`src/rtl/alu_nibble_seq_pkg.sv`:
```
// Shared constants, op codes, ALU slice codes and FSM state type for alu_nibble_seq.

package alu_nibble_seq_pkg;

   localparam int unsigned WORD_W = 16;
   localparam int unsigned NIB_W  = 4;
   localparam int unsigned NIB_N  = 4;

   localparam logic [2:0] OP_ADD = 3'b000;
   localparam logic [2:0] OP_SUB = 3'b001;
   localparam logic [2:0] OP_NOT = 3'b010;
   localparam logic [2:0] OP_AND = 3'b011;
   localparam logic [2:0] OP_OR  = 3'b100;
   localparam logic [2:0] OP_XOR = 3'b101;
   localparam logic [2:0] OP_SLT = 3'b110;
   localparam logic [2:0] OP_SEQ = 3'b111;

   // Slice codes; logic codes coincide with the request op codes.
   localparam logic [2:0] ALU_ADD = 3'b000;
   localparam logic [2:0] ALU_NOT = 3'b010;
   localparam logic [2:0] ALU_AND = 3'b011;
   localparam logic [2:0] ALU_OR  = 3'b100;
   localparam logic [2:0] ALU_XOR = 3'b101;

   typedef enum logic [1:0] {StIdle, StRun, StDone} state_t;

   function automatic logic [NIB_W-1:0] nib_sel(input logic [WORD_W-1:0] w,
                                                input logic [1:0]        idx);
      logic [WORD_W-1:0] sh;
      sh = w >> (idx * NIB_W);
      return sh[NIB_W-1:0];
   endfunction

endpackage

```
`src/rtl/alu_nibble_seq.sv`:
```
// 16-bit ALU sequencer driving an external 4-bit slice one nibble per cycle, LSB first.
// Define ALU_NIBBLE_SEQ_FLAGS_EN to compute out_zero/out_carry/out_overflow; otherwise tied 0.

module alu_nibble_seq
   import alu_nibble_seq_pkg::*;
(
   input  logic              clk,
   input  logic              rst,
   input  logic              in_valid,
   output logic              in_ready,
   input  logic [2:0]        in_op,
   input  logic [WORD_W-1:0] in_a,
   input  logic [WORD_W-1:0] in_b,
   input  logic              in_cin,
   output logic              out_valid,
   input  logic              out_ready,
   output logic [WORD_W-1:0] out_result,
   output logic              out_zero,
   output logic              out_carry,
   output logic              out_overflow,
   output logic [NIB_W-1:0]  alu_a,
   output logic [NIB_W-1:0]  alu_b,
   output logic [2:0]        alu_c,
   output logic              alu_cin,
   input  logic [NIB_W-1:0]  alu_result,
   input  logic              alu_carry,
   input  logic              alu_overflow
);

   state_t            r_state, w_state_d;
   logic [1:0]        r_idx;
   logic [2:0]        r_op;
   logic [WORD_W-1:0] r_a, r_b, r_res, r_out_result;
   logic              r_cin, r_carry, r_ovf, r_out_valid;
   logic              w_sub, w_accept, w_finalize;
   logic [WORD_W-1:0] w_final, w_nib_mask, w_nib_ins;

   assign w_sub      = (r_op == OP_SUB) || (r_op == OP_SLT) || (r_op == OP_SEQ);
   assign w_accept   = in_valid & in_ready;
   assign w_finalize = (r_state == StDone) & ~r_out_valid;
   assign in_ready   = (r_state == StIdle);
   assign out_valid  = r_out_valid;
   assign out_result = r_out_result;

   always_comb begin
      w_state_d = r_state;
      unique case (r_state)
         StIdle:  if (w_accept) w_state_d = StRun;
         StRun:   if (r_idx == 2'(NIB_N - 1)) w_state_d = StDone;
         StDone:  if (r_out_valid && out_ready) w_state_d = StIdle;
         default: w_state_d = StIdle;
      endcase
   end

   // Subtract-class ops run as a + ~b + 1 through the slice's add code.
   always_comb begin
      alu_a   = '0;
      alu_b   = '0;
      alu_c   = ALU_ADD;
      alu_cin = 1'b0;
      if (r_state == StRun) begin
         alu_a = nib_sel(r_a, r_idx);
         if (w_sub) begin
            alu_b   = ~nib_sel(r_b, r_idx);
            alu_cin = (r_idx == 2'd0) ? 1'b1 : r_carry;
         end else if (r_op == OP_ADD) begin
            alu_b   = nib_sel(r_b, r_idx);
            alu_cin = (r_idx == 2'd0) ? r_cin : r_carry;
         end else begin
            alu_b = nib_sel(r_b, r_idx);
            alu_c = r_op;
         end
      end
   end

   always_comb begin
      w_nib_mask = {{(WORD_W - NIB_W){1'b0}}, {NIB_W{1'b1}}} << (r_idx * NIB_W);
      w_nib_ins  = {{(WORD_W - NIB_W){1'b0}}, alu_result} << (r_idx * NIB_W);
      w_final    = r_res;
      if (r_op == OP_SLT) begin
         w_final = {{(WORD_W - 1){1'b0}}, r_res[WORD_W-1] ^ r_ovf};
      end else if (r_op == OP_SEQ) begin
         w_final = {{(WORD_W - 1){1'b0}}, (r_res == '0)};
      end
   end

   always_ff @(posedge clk) begin
      if (rst) begin
         r_state      <= StIdle;
         r_idx        <= 2'd0;
         r_op         <= OP_ADD;
         r_a          <= '0;
         r_b          <= '0;
         r_cin        <= 1'b0;
         r_carry      <= 1'b0;
         r_ovf        <= 1'b0;
         r_res        <= '0;
         r_out_valid  <= 1'b0;
         r_out_result <= '0;
      end else begin
         r_state <= w_state_d;
         unique case (r_state)
            StIdle: begin
               if (w_accept) begin
                  r_op  <= in_op;
                  r_a   <= in_a;
                  r_b   <= in_b;
                  r_cin <= in_cin;
                  r_idx <= 2'd0;
               end
            end
            StRun: begin
               r_res   <= (r_res & ~w_nib_mask) | w_nib_ins;
               r_carry <= alu_carry;
               r_ovf   <= alu_overflow;
               r_idx   <= r_idx + 2'd1;
            end
            StDone: begin
               // First DONE cycle folds the raw difference into the SLT/SEQ answer.
               if (!r_out_valid) begin
                  r_out_valid  <= 1'b1;
                  r_out_result <= w_final;
               end else if (out_ready) begin
                  r_out_valid <= 1'b0;
               end
            end
            default: ;
         endcase
      end
   end

`ifdef ALU_NIBBLE_SEQ_FLAGS_EN
   logic r_out_zero, r_out_carry, r_out_ovf;
   logic w_arith;

   assign w_arith = (r_op == OP_ADD) || w_sub;

   always_ff @(posedge clk) begin
      if (rst) begin
         r_out_zero  <= 1'b0;
         r_out_carry <= 1'b0;
         r_out_ovf   <= 1'b0;
      end else if (w_finalize) begin
         r_out_zero  <= (w_final == '0);
         r_out_carry <= w_arith & r_carry;
         r_out_ovf   <= w_arith & r_ovf;
      end
   end

   assign out_zero     = r_out_zero;
   assign out_carry    = r_out_carry;
   assign out_overflow = r_out_ovf;
`else
   logic w_unused;
   assign w_unused     = w_finalize;
   assign out_zero     = 1'b0;
   assign out_carry    = 1'b0;
   assign out_overflow = 1'b0;
`endif

endmodule

```
`config.mk`:
```
export PLATFORM = ihp-sg13g2
export DESIGN_NAME = alu_nibble_seq
export DESIGN_NICKNAME = d
export VERILOG_FILES = /design/src/rtl/alu_nibble_seq_pkg.sv /design/src/rtl/alu_nibble_seq.sv
export SDC_FILE = /design/constraint.sdc
export NUM_CORES = 1
export LEC_CHECK = 0
export ABC_AREA = 1
export BUFFER_PORTS_ARGS = -buffer_cell sg13g2_buf_2
export CAP_MARGIN = 5
export CELL_PAD_IN_SITES_DETAIL_PLACEMENT = 0
export CELL_PAD_IN_SITES_GLOBAL_PLACEMENT = 1
export CORE_ASPECT_RATIO = 2
export CORE_MARGIN = 22
export CORE_UTILIZATION = 48
export CTS_BUF_LIST = sg13g2_buf_4
export CTS_CLUSTER_SIZE = 7
export DETAILED_ROUTE_END_ITERATION = 10
export GPL_ROUTABILITY_DRIVEN = 0
export PLACE_DENSITY_LB_ADDON = 0.1
export SETUP_SLACK_MARGIN = 0.02
export SYNTH_ARGS = -nofsm -noshare
export SYNTH_HDL_FRONTEND = slang
export SYNTH_SLANG_ARGS = --single-unit
```
`constraint.sdc`:
```
create_clock -name clk -period 1.5 [get_ports clk]
set_clock_uncertainty 0.15 [all_clocks]
set_input_delay 0.15 -clock clk [delete_from_list [all_inputs] [get_ports clk]]
set_output_delay 0.15 -clock clk [all_outputs]
set_load 0.05 [all_outputs]
```
==> key figures, run 1 <==
Floorplanning
  – I/O Pins: a little under 80
  – Die X: 126.5 um
  – Row count: 43
  – Initial Utilization: around half
  – Full die area: 26,450 sq um
  – Core outline area: 13,340 sq um
  – Tapcells: 0
  – Die Y: 209.0 um

Logic synthesis
  – Post-Synthesis Cells: 406
  – Cell Area, Synth: 6537 sq um
  – Post-synthesis sequential area ratio: 56.21%
  – FF+latch count, synth: 75
  – Synth cell types: 26
  – Mean Syn Cell Area: 16.10 sq um
  – Leading register cell type out of synthesis: dfrbpq_1
  – Yosys warns: 1

Clock tree
  – Worst-skew pair later-pin latency: 0.29 ns
  – Number of buffers created by CTS: 17
  – CTS clk-pin slew, worst paths: 0.04 ns
  – CTS tree: done
  – CTS Buffer Depth: 2
  – CTS Sinks: 75
  – Root Buffer: buf_4
  – Htree depth: 4

Worst setup path
  – Cell Chain, Critical Path: inv_2, nor2_2, nand2_1, o21ai_1, nor3_2, nand2_1, nor2b_2, buf_8
  – Crit path max-delay cell type: dfrbpq_2
  – Crit path DAT: roughly 1.2 ns
  – Crit Path Class: flip-flop to output pin
  – CP max stage delay: 0.22 ns
  – Worst setup EP type: output pin
  – Critical path data required time: roughly 1.2 ns
  – CP Buf/Inv Count: 2
  – Critical path launch point type: flip-flop
  – Flop2flop setup slack: 0.30 ns
  – Family with the most delay on the worst path: simple AND/OR/NAND/NOR gates
  – Cell mode on critical path: nand2_1
  – Max FO, Critical Path: 5

STA
  – RSZ-0062 raised after global routing: true
  – Setup TNS: 0 ns
  – Worst slew margin: 92.58%
  – Peak Freq: 667.7 MHz
  – Worst slew pin tran: 0.1861 ns
  – Worst hold slack: 0.04693 ns
  – Final setup fails: 0
  – Max-fanout violation count: 1
  – Final Hold Viols: 0
  – Fin. max-slew vios: 0
  – Post-layout min period: between 1 and 1.5 ns
  – Final worst-path cycle share: approximately 100%

Power
  – P_int: 0.003484 W
  – Peak VDD IR: 3.959 mV
  – Leakage Power: 322.5 nW
  – Logic gate share of total power: 12.1%
  – Power Density: 466.6 nW/um^2
  – Sw power: around 0.00077 W
  – Clock Power Share: 20.2%
  – Reg power frac: roughly 68%
  – Switching share of power: 18.05%

Finish
  – # diodes: 0
  – Area grow syn2layout: 39.38%
  – Share of cells above drive strength 1: 21.29%
  – Most frequent cells in the layout: a21oi_1 (80), tiehi (75), buf_2 (74)
  – Leading cell type in the layout, fill and taps excluded: a21oi_1
  – Number of nets in the layout: 696
  – Area of the multi-input gates: 2286 sq um
  – Flip-flop and latch area: 3685 sq um
  – Layout filler cell count: 654
  – Post-layout util: 68.30%

Routing
  – DR iter-0 viols: between 150 and 200
  – Detail Route Antenna Nets: 0
  – Vias: 3,368
  – Drt drc: 0
  – Detailed Routing Iterations Pass 1: 4
  – Vias per cell: 5.158
  – DR WL/cell: between 20 and 25 um
  – Final wirelength: between 10,000 and 15,000 um

GRT
  – First-pass GRT wire length: 21,580 um
  – Initial antenna violation count: 0
  – Vias in the first global route: 3,257
  – Grt ovf: 0
  – Largest net degree at the start of global routing: 17
  – GRT Total Usage: ~7.6%

Status
  – Failing checks: fanout limit
  – Outcome: complete, but fails checks

Placement
  – Port-buffer cells: 75
  – Detail Placement HPWL: 11,040 um

Worst hold path
  – Worst min path class: primary input to flip-flop

Job
  – Max cap viols: 0
-- layer usage --
layer / GRT usage, % / vias up / wire length [um]
Metal1: - / 1840 / -
Metal2: 22.50 / 1443 / 8556
Metal3: 9.180 / 85 / 4946
Metal4: 0.2083 / 0 / 732
Metal5: 0 / - / 0
-- stage by stage --
stage	cells	cell area, sq um	total power (W)	setup WS [ns]
after floorplan	482	7089	0.003159	0.06660
after global placement	571	7782	0.003280	0.2054
after detailed placement	571	7782	0.003289	0.1671
after CTS	644	8983	0.004247	0.01240
after global routing	653	9112	0.004394	-0.06943
final	653	9112	0.004251	0.002376
-- worst reg2reg max path: cells and delay by family (launching register included) --
family	cells	stage delay [ns]
buffers and inverters	3	0.46
AOI/OAI and AO/OA	1	0.11
and+or+nand+nor	2	0.14
DFF	1	0.21
-- cells in the mapped netlist, drive strengths merged (2+ instances only) --
cell,number,share of area (%)
nand2,17,2.1
o21ai,62,8.6
nand3,2,0.28
a21oi,86,12
nor2b,4,0.56
nor2,38,4.6
buf,24,4.4
inv,58,5.2
and3,2,0.39
dfrbpq,75,56
nor3,21,2.9
a22oi,11,1.8
-- power by group through the flow --
stage	registers (W)	clock network [W]	logic (W)
after floorplan	0.00289	0	0.000266
after global placement	0.00291	0	0.000374
after detailed placement	0.00291	0	0.000382
after CTS	0.00288	0.000883	0.000487
after global routing	0.00288	0.000949	0.000564
final	0.00288	0.000859	0.000514
-- registers in the layout, indices dropped and copies added, names as in the netlist --
signal      cells
r_cin           1
r_a            16
r_carry         1
r_res          16
r_op            3
r_state         2
out_valid       1
r_b            16
r_idx           2
r_ovf           1
out_result     16
-- timing repair --
| action | CTS | global route |
|---|---|---|
| setup buffers | 6 | 10 |
| gates resized for setup | 28 | 13 |
| pin swaps | 5 | 9 |
| gates cloned | 0 | 0 |
| hold endpoints to repair | 60 | 0 |
| endpoints found under the setup margin | 9 | 9 |
| hold buffers | 45 | 0 |
-- worst paths after layout --
kind                                  endpoint  startpoint  cells past startpoint
worst max-delay path                  alu_b[3]    r_idx[0]                      8
worst min-delay path                   r_op[1]    in_valid                      4
worst max register to register  out_result[13]     r_op[2]                      6
worst min register to register          r_a[8]      r_a[8]                      2
-- cell type report --
class,instances,area share [%]
multi-input combinational,247,25.09
clock buffer,17,2.708
sequential,75,40.44
clock inverter,5,0.2987
tie,78,6.213
inverter,58,3.763
timing repair buffer,173,21.49
-- cells by family after synthesis --
kind of cell / synth area share (%)
AO/OA/AOI/OAI: 22.67
buffers and inverters: 9.520
AND/OR/NAND/NOR: 11.16
other: 0.2221
XOR/XNOR: 0.2221
flip-flops: 56.21
Note: power is estimated with default switching activity, not from simulation.
==> run 2, diff against run 1 <==
--- a/config.mk
+++ b/config.mk
@@ -5,8 +5,7 @@
 export SDC_FILE = /design/constraint.sdc
 export NUM_CORES = 1
 export LEC_CHECK = 0
-export ABC_AREA = 1
-export BUFFER_PORTS_ARGS = -buffer_cell sg13g2_buf_2
+export BUFFER_PORTS_ARGS = -buffer_cell sg13g2_buf_1
 export CAP_MARGIN = 5
 export CELL_PAD_IN_SITES_DETAIL_PLACEMENT = 0
 export CELL_PAD_IN_SITES_GLOBAL_PLACEMENT = 1
@@ -18,6 +17,7 @@
 export DETAILED_ROUTE_END_ITERATION = 10
 export GPL_ROUTABILITY_DRIVEN = 0
 export PLACE_DENSITY_LB_ADDON = 0.1
+export REMOVE_ABC_BUFFERS = 1
 export SETUP_SLACK_MARGIN = 0.02
 export SYNTH_ARGS = -nofsm -noshare
 export SYNTH_HDL_FRONTEND = slang
==> run 2 against run 1 <==
The run still ends with fanout limit unresolved. Flip-flop and latch count unchanged. Setup slack improved by 0.073 ns. Combinational power is 19% lower. Critical path depth is 4 lower. First-iteration DRC count rose by 3.2%. Global-route usage shrank 0.22 points. Highest routed layer unchanged.
==> key figures, run 2 <==
Job
  – Max cap viols: 0 (unchanged)

GRT
  – Grt ovf: 0 (unchanged)
  – GRT Metal4 Usage: 0% (was 0.2083%)
  – First-pass GRT wire length: 21,350 um (was 21,580 um)
  – Vias in the first global route: 3,229 (was 3,257)
  – Routing usage on Metal2: 22.11% (was 22.50%)
  – Metal3 capacity usage during global routing: 8.843% (was 9.180%)
  – Gr busiest metal: Metal2 (unchanged)
  – GRT Total Usage: 7.363% (was 7.588%)
  – Initial antenna violation count: 0 (unchanged)
  – Largest net degree at the start of global routing: 17 (unchanged)

Worst hold path
  – Hold path depth: 4 (unchanged)
  – Hold Path Sink: r_a[12] (was r_op[1])
  – Worst min path class: primary input to flip-flop (unchanged)
  – HP Start: in_valid (unchanged)

Finish
  – Most frequent cells in the layout: buf_1 (110), nand2_1 (107), tiehi (75) (was a21oi_1 (80), tiehi (75), buf_2 (74))
  – # diodes: 0 (unchanged)
  – Final std cells w/o fill: 628 (was 653)
  – Post-layout util: 67.56% (was 68.30%)
  – Share of cells above drive strength 1: 9.076% (was 21.29%)
  – Final instance area: 9067 sq um (was 9112 sq um)
  – Leading cell type in the layout, fill and taps excluded: buf_1 (was a21oi_1)
  – Area grow syn2layout: 37.02% (was 39.38%)
  – Number of nets in the layout: 671 (was 696)

Logic synthesis
  – Leading register cell type out of synthesis: dfrbpq_1 (unchanged)
  – Most common cell in the netlist: nand2_1 (was a21oi_1)
  – Post-synthesis sequential area ratio: 55.53% (was 56.21%)
  – Post-Synthesis Cells: 384 (was 406)
  – Synth cell types: 31 (was 26)
  – Main area contributors after synthesis: dfrbpq_1 (56%), nand2_1 (12%), a21oi_1 (9.6%), mux4_1 (4.6%), nand3_1 (2.6%) (was dfrbpq_1 (56%), a21oi_1 (12%), o21ai_1 (8.6%), inv_1 (4.3%), nor2_1 (3.4%))
  – Simple-gate share of the synthesized area: 21.11% (was 11.16%)
  – Yosys warns: 1 (unchanged)
  – Compound-cell area share of the yosys netlist: 11.63% (was 22.67%)
  – Largest family of logic cells by synthesized area: simple AND/OR/NAND/NOR gates (was compound AO/OA/AOI/OAI gates)
  – Xor and xnor area share after synthesis: 1.097% (was 0.2221%)
  – Mean Syn Cell Area: 17.23 sq um (was 16.10 sq um)
  – Post-synthesis mux area share: 5.703% (was 0%)
  – Cell Area, Synth: 6617 sq um (was 6537 sq um)
  – Post-synth top area share: 55.53% (was 56.21%)
  – Top cells by count, synth: nand2_1 (107), dfrbpq_1 (75), a21oi_1 (70), nand3_1 (19), nor2_1 (17) (was a21oi_1 (85), dfrbpq_1 (75), o21ai_1 (62), inv_1 (52), nor2_1 (31))
  – Leading area contributor after synthesis: dfrbpq_1 (unchanged)
  – FF+latch count, synth: 75 (unchanged)

Floorplanning
  – Tapcells: 0 (unchanged)
  – Die X: 127.0 um (was 126.5 um)
  – Initial Utilization: 49.31% (was 49.00%)
  – Full die area: 26,680 sq um (was 26,450 sq um)
  – I/O Pins: 79 (unchanged)
  – Core outline area: 13,420 sq um (was 13,340 sq um)
  – Row count: 43 (unchanged)
  – Die Y: 210.0 um (was 209.0 um)

STA
  – Final worst-path cycle share: 94.98% (was 99.84%)
  – Worst slew margin: 88.41% (was 92.58%)
  – Final setup fails: 0 (unchanged)
  – Max-fanout violation count: 1 (unchanged)
  – Worst slew pin tran: 0.2905 ns (was 0.1861 ns)
  – Peak Freq: 701.9 MHz (was 667.7 MHz)
  – Fin. max-slew vios: 0 (unchanged)
  – Post-layout min period: 1.425 ns (was 1.498 ns)
  – Final Hold Viols: 0 (unchanged)
  – RSZ-0062 raised after global routing: true (unchanged)
  – Setup TNS: 0 ns (unchanged)

Routing
  – DR iter-0 viols: 162 (was 157)
  – DR WL/cell: 22.19 um (was 21.80 um)
  – Drt drc: 0 (unchanged)
  – Final wirelength: 13,930 um (was 14,240 um)
  – Vias: 3,180 (was 3,368)
  – Detailed Routing Iterations Pass 1: 4 (unchanged)
  – Vias per cell: 5.064 (was 5.158)
  – Detail Route Antenna Nets: 0 (unchanged)

Clock tree
  – Worst-skew pair later-pin latency: 0.29 ns (about the same)
  – Htree depth: 4 (unchanged)
  – CTS Buffer Depth: 2 (unchanged)
  – Root Buffer: buf_4 (unchanged)
  – Number of buffers created by CTS: 17 (unchanged)
  – CTS Sinks: 75 (unchanged)
  – CTS clk-pin slew, worst paths: 0.04 ns (about the same)
  – CTS tree: done (unchanged)

Worst setup path
  – Crit path DAT: 1.12 ns (was 1.20 ns)
  – CP max stage delay: 0.27 ns (was 0.22 ns)
  – Crit path max-delay cell type: dfrbpq_2 (unchanged)
  – Crit Path Class: flip-flop to output pin (unchanged)
  – RR Endpoint: out_result[0] (was out_result[13])
  – Max FO, Critical Path: 7 (was 5)
  – FF-to-FF path depth: 4 (was 6)
  – Worst setup EP type: output pin (unchanged)
  – Critical path data required time: 1.20 ns (about the same)
  – Flop2flop setup slack: 0.19 ns (was 0.30 ns)
  – Critical path launch point type: flip-flop (unchanged)
  – Cell Chain, Critical Path: mux4_1, xor2_1, nor2_2, buf_8 (was inv_2, nor2_2, nand2_1, o21ai_1, nor3_2, nand2_1, nor2b_2, buf_8)
  – Reg2reg start: r_res[7] (was r_op[2])

Placement
  – Detail Placement HPWL: 11,010 um (was 11,040 um)
  – Port-buffer cells: 75 (unchanged)
  – Cells after DPL: 553 (was 571)
  – Cell Area, Placed: 7864 sq um (was 7782 sq um)

Power
  – Power Density: 452.5 nW/um^2 (was 466.6 nW/um^2)
  – Leakage Power: 321.9 nW (was 322.5 nW)
  – Total power: 0.004102 W (was 0.004251 W)
  – Peak VDD IR: 6.767 mV (was 3.959 mV)

Status
  – Failing checks: fanout limit (unchanged)
  – Outcome: complete, but fails checks (unchanged)
-- run 2: cell types whose count changed in the layout (fill, tap and decap cells not counted), moves of 5 or more --
cell	delta
a21oi_2	-5
a21oi_1	-11
o21ai_1	-50
nand2_1	+94
a22oi_1	-10
mux4_1	+8
inv_1	-49
buf_2	-66
nor2_1	-20
nand3_1	+17
buf_1	+68
nor3_1	-15
-- run 2: cell families (layout without fill, tap and decap cells) --
group	after synthesis	after routing
AOI/OAI and AO/OA	84	84
xor gates and xnor gates	5	5
buffers and inverters	32	200
DFF	75	75
muxes	12	12
other	2	78
and+or+nand+nor	174	174
-- run 2: layout make-up --
class                      count  area, sq um
inverter                       2        10.89
clock buffer                  17        246.8
timing repair buffer         176         1876
sequential                    75         3683
clock inverter                 5        27.22
multi-input combinational    275         2656
tie                           78        566.1
fill                         666         4353
-- run 2: timing repair --
action / 4_1_cts / 5_1_grt
cloned: 0 / 0
hold buffers: 45 / 0
pin swaps: 0 / 1
setup endpoints to repair: 10 / 14
setup buffers: 2 / 6
endpoints found under the hold margin: 52 / 0
resized for setup: 19 / 15
-- run 2: critical path: cells and delay by family (launching register included) --
| family | cells | cell delay (ns) |
|---|---|---|
| flip-flops | 1 | 0.27 |
| XOR/XNOR | 1 | 0.11 |
| AND/OR/NAND/NOR | 1 | 0.09 |
| multiplexers | 1 | 0.27 |
| buffers and inverters | 1 | 0.11 |
-- run 2: how the worst max path moves through the flow --
stage | from | end | slack [ns]
floorplan | r_state[0] | r_a[0] | -0.20
global placement | r_idx[0] | alu_a[0] | 0.12
global route | r_idx[0] | alu_b[1] | -0.004
finish | r_idx[0] | alu_b[1] | 0.08
CTS | r_idx[0] | alu_a[0] | 0.02
detailed placement | r_idx[0] | alu_a[0] | 0.11
-- run 2: stage by stage --
step / worst slack [ns] / hold slack, ns
after floorplan: -0.1979 / 0.05272
after global placement: 0.1166 / 0.1302
after detailed placement: 0.1139 / 0.1364
after CTS: 0.01822 / 0.03600
after global routing: -0.003501 / 0.03598
final: 0.07525 / 0.03825
-- run 2: per-layer routing --
metal   vias up  wire length (um)  part of all wire, %
Metal5        -                 0                    0
Metal1     1777                 -                    -
Metal4        0               449                  3.2
Metal2     1348              8637                   62
Metal3       55              4848                   35
-- run 2: power by group --
part           switching [W]  internal (W)  total [W]
sequential         0.0000332       0.00279    0.00282
clock               0.000442      0.000422   0.000864
combinational       0.000210      0.000207   0.000417
total               0.000686       0.00342    0.00410
==> run 3, diff against run 2 <==
--- a/config.mk
+++ b/config.mk
@@ -10,15 +10,14 @@
 export CELL_PAD_IN_SITES_DETAIL_PLACEMENT = 0
 export CELL_PAD_IN_SITES_GLOBAL_PLACEMENT = 1
 export CORE_ASPECT_RATIO = 2
-export CORE_MARGIN = 22
-export CORE_UTILIZATION = 48
+export CORE_MARGIN = 18
+export CORE_UTILIZATION = 45
 export CTS_BUF_LIST = sg13g2_buf_4
 export CTS_CLUSTER_SIZE = 7
 export DETAILED_ROUTE_END_ITERATION = 10
 export GPL_ROUTABILITY_DRIVEN = 0
 export PLACE_DENSITY_LB_ADDON = 0.1
 export REMOVE_ABC_BUFFERS = 1
-export SETUP_SLACK_MARGIN = 0.02
 export SYNTH_ARGS = -nofsm -noshare
 export SYNTH_HDL_FRONTEND = slang
 export SYNTH_SLANG_ARGS = --single-unit
==> run 3 against run 2 <==
The flow still finishes with violations (fanout limit). Sequential share of layout area rose by 0.23 points. Wire length fell by 3.7%. Sequential power barely moved. Cell count fell by 0.80%. Hold slack improved by 0.035 ns. Via count fell by 1.2%. Setup slack got worse by 0.036 ns. First-iteration DRC count fell by 20%. Utilization fell by 5.5 points. Highest routed layer is now Metal5. Count of clock-buffer cells in the layout did not move. Register-to-register slack improved by 0.02 ns. Combinational power barely moved.
==> key figures, run 3 (synthesis gave the netlist of run 2 again) <==
Worst setup path
  – Max FO, Critical Path: 5 (was 7)
  – Crit path max-delay cell type: dfrbpq_2 (unchanged)
  – Reg2reg start: r_res[7] (unchanged)
  – RR Endpoint: out_result[0] (unchanged)
  – Family with the most delay on the worst path: flip-flops (unchanged)
  – Crit. Startpoint: r_idx[0] (unchanged)
  – CP max stage delay: 0.24 ns (was 0.27 ns)
  – FF-to-FF path depth: 4 (unchanged)
  – Flop2flop setup slack: 0.21 ns (was 0.19 ns)
  – CP Buf/Inv Count: 2 (was 1)
  – Critical path data required time: 1.20 ns (about the same)
  – Crit path DAT: 1.16 ns (was 1.12 ns)
  – Cell Chain, Critical Path: buf_2, mux4_1, xor2_1, nor2_2, buf_8 (was mux4_1, xor2_1, nor2_2, buf_8)
  – Crit Path Class: flip-flop to output pin (unchanged)
  – Critical path launch point type: flip-flop (unchanged)
  – Worst setup EP type: output pin (unchanged)

GRT
  – First-pass GRT wire length: 21,530 um (was 21,350 um)
  – Largest net degree at the start of global routing: 17 (unchanged)
  – Vias in the first global route: 3,355 (was 3,229)
  – GRT Total Usage: 7.815% (was 7.363%)
  – Initial antenna violation count: 0 (unchanged)
  – Grt ovf: 0 (unchanged)

Finish
  – # diodes: 0 (unchanged)
  – Most frequent cells in the layout: nand2_1 (107), buf_1 (104), tiehi (75) (was buf_1 (110), nand2_1 (107), tiehi (75))
  – Post-layout util: 62.04% (was 67.56%)
  – Area of the multi-input gates: 2656 sq um (unchanged)
  – Leading cell type in the layout, fill and taps excluded: nand2_1 (was buf_1)
  – Layout filler cell count: 776 (was 666)
  – Share of cells above drive strength 1: 9.310% (was 9.076%)
  – Flip-flop and latch area: 3683 sq um (unchanged)
  – Area grow syn2layout: 36.25% (was 37.02%)
  – Number of nets in the layout: 666 (was 671)
  – Final instance area: 9016 sq um (was 9067 sq um)

Floorplanning
  – Die Y: 207.5 um (was 210.0 um)
  – Die X: 121.7 um (was 127.0 um)
  – I/O Pins: 79 (unchanged)
  – Initial Utilization: 45.53% (was 49.31%)
  – Full die area: 25,260 sq um (was 26,680 sq um)
  – Row count: 45 (was 43)
  – Tapcells: 0 (unchanged)
  – Core outline area: 14,530 sq um (was 13,420 sq um)

STA
  – Final worst-path cycle share: 97.40% (was 94.98%)
  – Worst slew pin tran: 0.2619 ns (was 0.2905 ns)
  – Worst hold slack: 0.07303 ns (was 0.03825 ns)
  – Peak Freq: 684.5 MHz (was 701.9 MHz)
  – Final Hold Viols: 0 (unchanged)
  – RSZ-0062 raised after global routing: true (unchanged)
  – Max-fanout violation count: 1 (unchanged)
  – Final setup fails: 0 (unchanged)
  – Worst slew margin: 89.55% (was 88.41%)
  – Post-layout min period: 1.461 ns (was 1.425 ns)
  – Fin. max-slew vios: 0 (unchanged)

Power
  – Power Density: 455.0 nW/um^2 (was 452.5 nW/um^2)
  – Total power: 0.004102 W (about the same)
  – Leakage Power: 389.1 nW (was 321.9 nW)
  – Peak VDD IR: 6.785 mV (was 6.767 mV)

Worst hold path
  – Hold path depth: 3 (was 4)
  – Hold Path Sink: r_state[0] (was r_a[12])
  – Worst min path class: primary input to flip-flop (unchanged)
  – HP Start: in_valid (unchanged)

Clock tree
  – CTS Sinks: 75 (unchanged)
  – Root Buffer: buf_4 (unchanged)
  – Htree depth: 4 (unchanged)
  – CTS tree: done (unchanged)
  – CTS clk-pin slew, worst paths: 0.04 ns (about the same)
  – CTS Buffer Depth: 2 (unchanged)
  – Number of buffers created by CTS: 17 (unchanged)
  – Worst-skew pair later-pin latency: 0.28 ns (was 0.29 ns)

Placement
  – Port-buffer cells: 75 (unchanged)
  – Detail Placement HPWL: 10,670 um (was 11,010 um)
  – Cell Area, Placed: 7836 sq um (was 7864 sq um)

Routing
  – Detail Route Antenna Nets: 0 (unchanged)
  – DR iter-0 viols: 130 (was 162)
  – Final wirelength: 13,420 um (was 13,930 um)
  – Vias: 3,143 (was 3,180)
  – Drt drc: 0 (unchanged)
  – Vias per cell: 5.045 (was 5.064)
  – Detailed Routing Iterations Pass 1: 4 (unchanged)
  – DR WL/cell: 21.54 um (was 22.19 um)

Job
  – Max cap viols: 0 (unchanged)

Status
  – Failing checks: fanout limit (unchanged)
  – Outcome: complete, but fails checks (unchanged)
## run 3: metrics by stage
| stage | std cells | worst slack (ns) | TNS, ns |
|---|---|---|---|
| floorplan | 430 | -0.1979 | -7.126 |
| CTS | 620 | -0.002791 | -0.005061 |
| finish | 623 | 0.03901 | 0 |
| global placement | 552 | 0.1872 | 0 |
| detailed placement | 552 | 0.1775 | 0 |
| global route | 623 | -0.03981 | -0.1642 |
## run 3: per-layer routing
metal / part of all wire (%) / wire [um] / track usage (%) / vias up
Metal3: 35 / 4663 / 10.15 / 65
Metal4: 4.1 / 550 / 0.1630 / 7
Metal5: 0.48 / 64 / 0 / -
Metal1: - / - / - / 1765
Metal2: 61 / 8139 / 22.15 / 1306
## run 3: worst max-delay path by stage
stage | to | slack [ns] | cells after the start
floorplan | r_a[0] | -0.20 | 4
global route | alu_cin | -0.04 | 6
finish | alu_b[1] | 0.04 | 5
global placement | alu_b[0] | 0.19 | 6
CTS | alu_b[0] | -0.003 | 6
detailed placement | alu_b[0] | 0.18 | 6
## run 3: power breakdown
group / internal [W] / switching, W
logic: 0.000208 / 0.000210
clock network: 0.000422 / 0.000443
registers: 0.00279 / 0.0000313
## run 3: final cells by class
class	count	share of cell area, %
multi-input combinational	275	29.46
clock inverter	5	0.3019
inverter	2	0.1207
tie	78	6.279
clock buffer	17	2.737
sequential	75	40.85
timing repair buffer	171	20.25
## run 3: timing repair
action,4_1_cts,5_1_grt
endpoints found under the setup margin,10,12
endpoints found under the hold margin,51,0
pin swaps,0,0
resized for setup,14,18
hold buffers,44,0
setup buffers,2,3
## run 3: worst register-to-register path, stage delays in order, from the launching register on
cell	delay, ns
dfrbpq_1	0.21
nor4_1	0.27
nand4_1	0.16
or4_1	0.20
a221oi_1	0.17
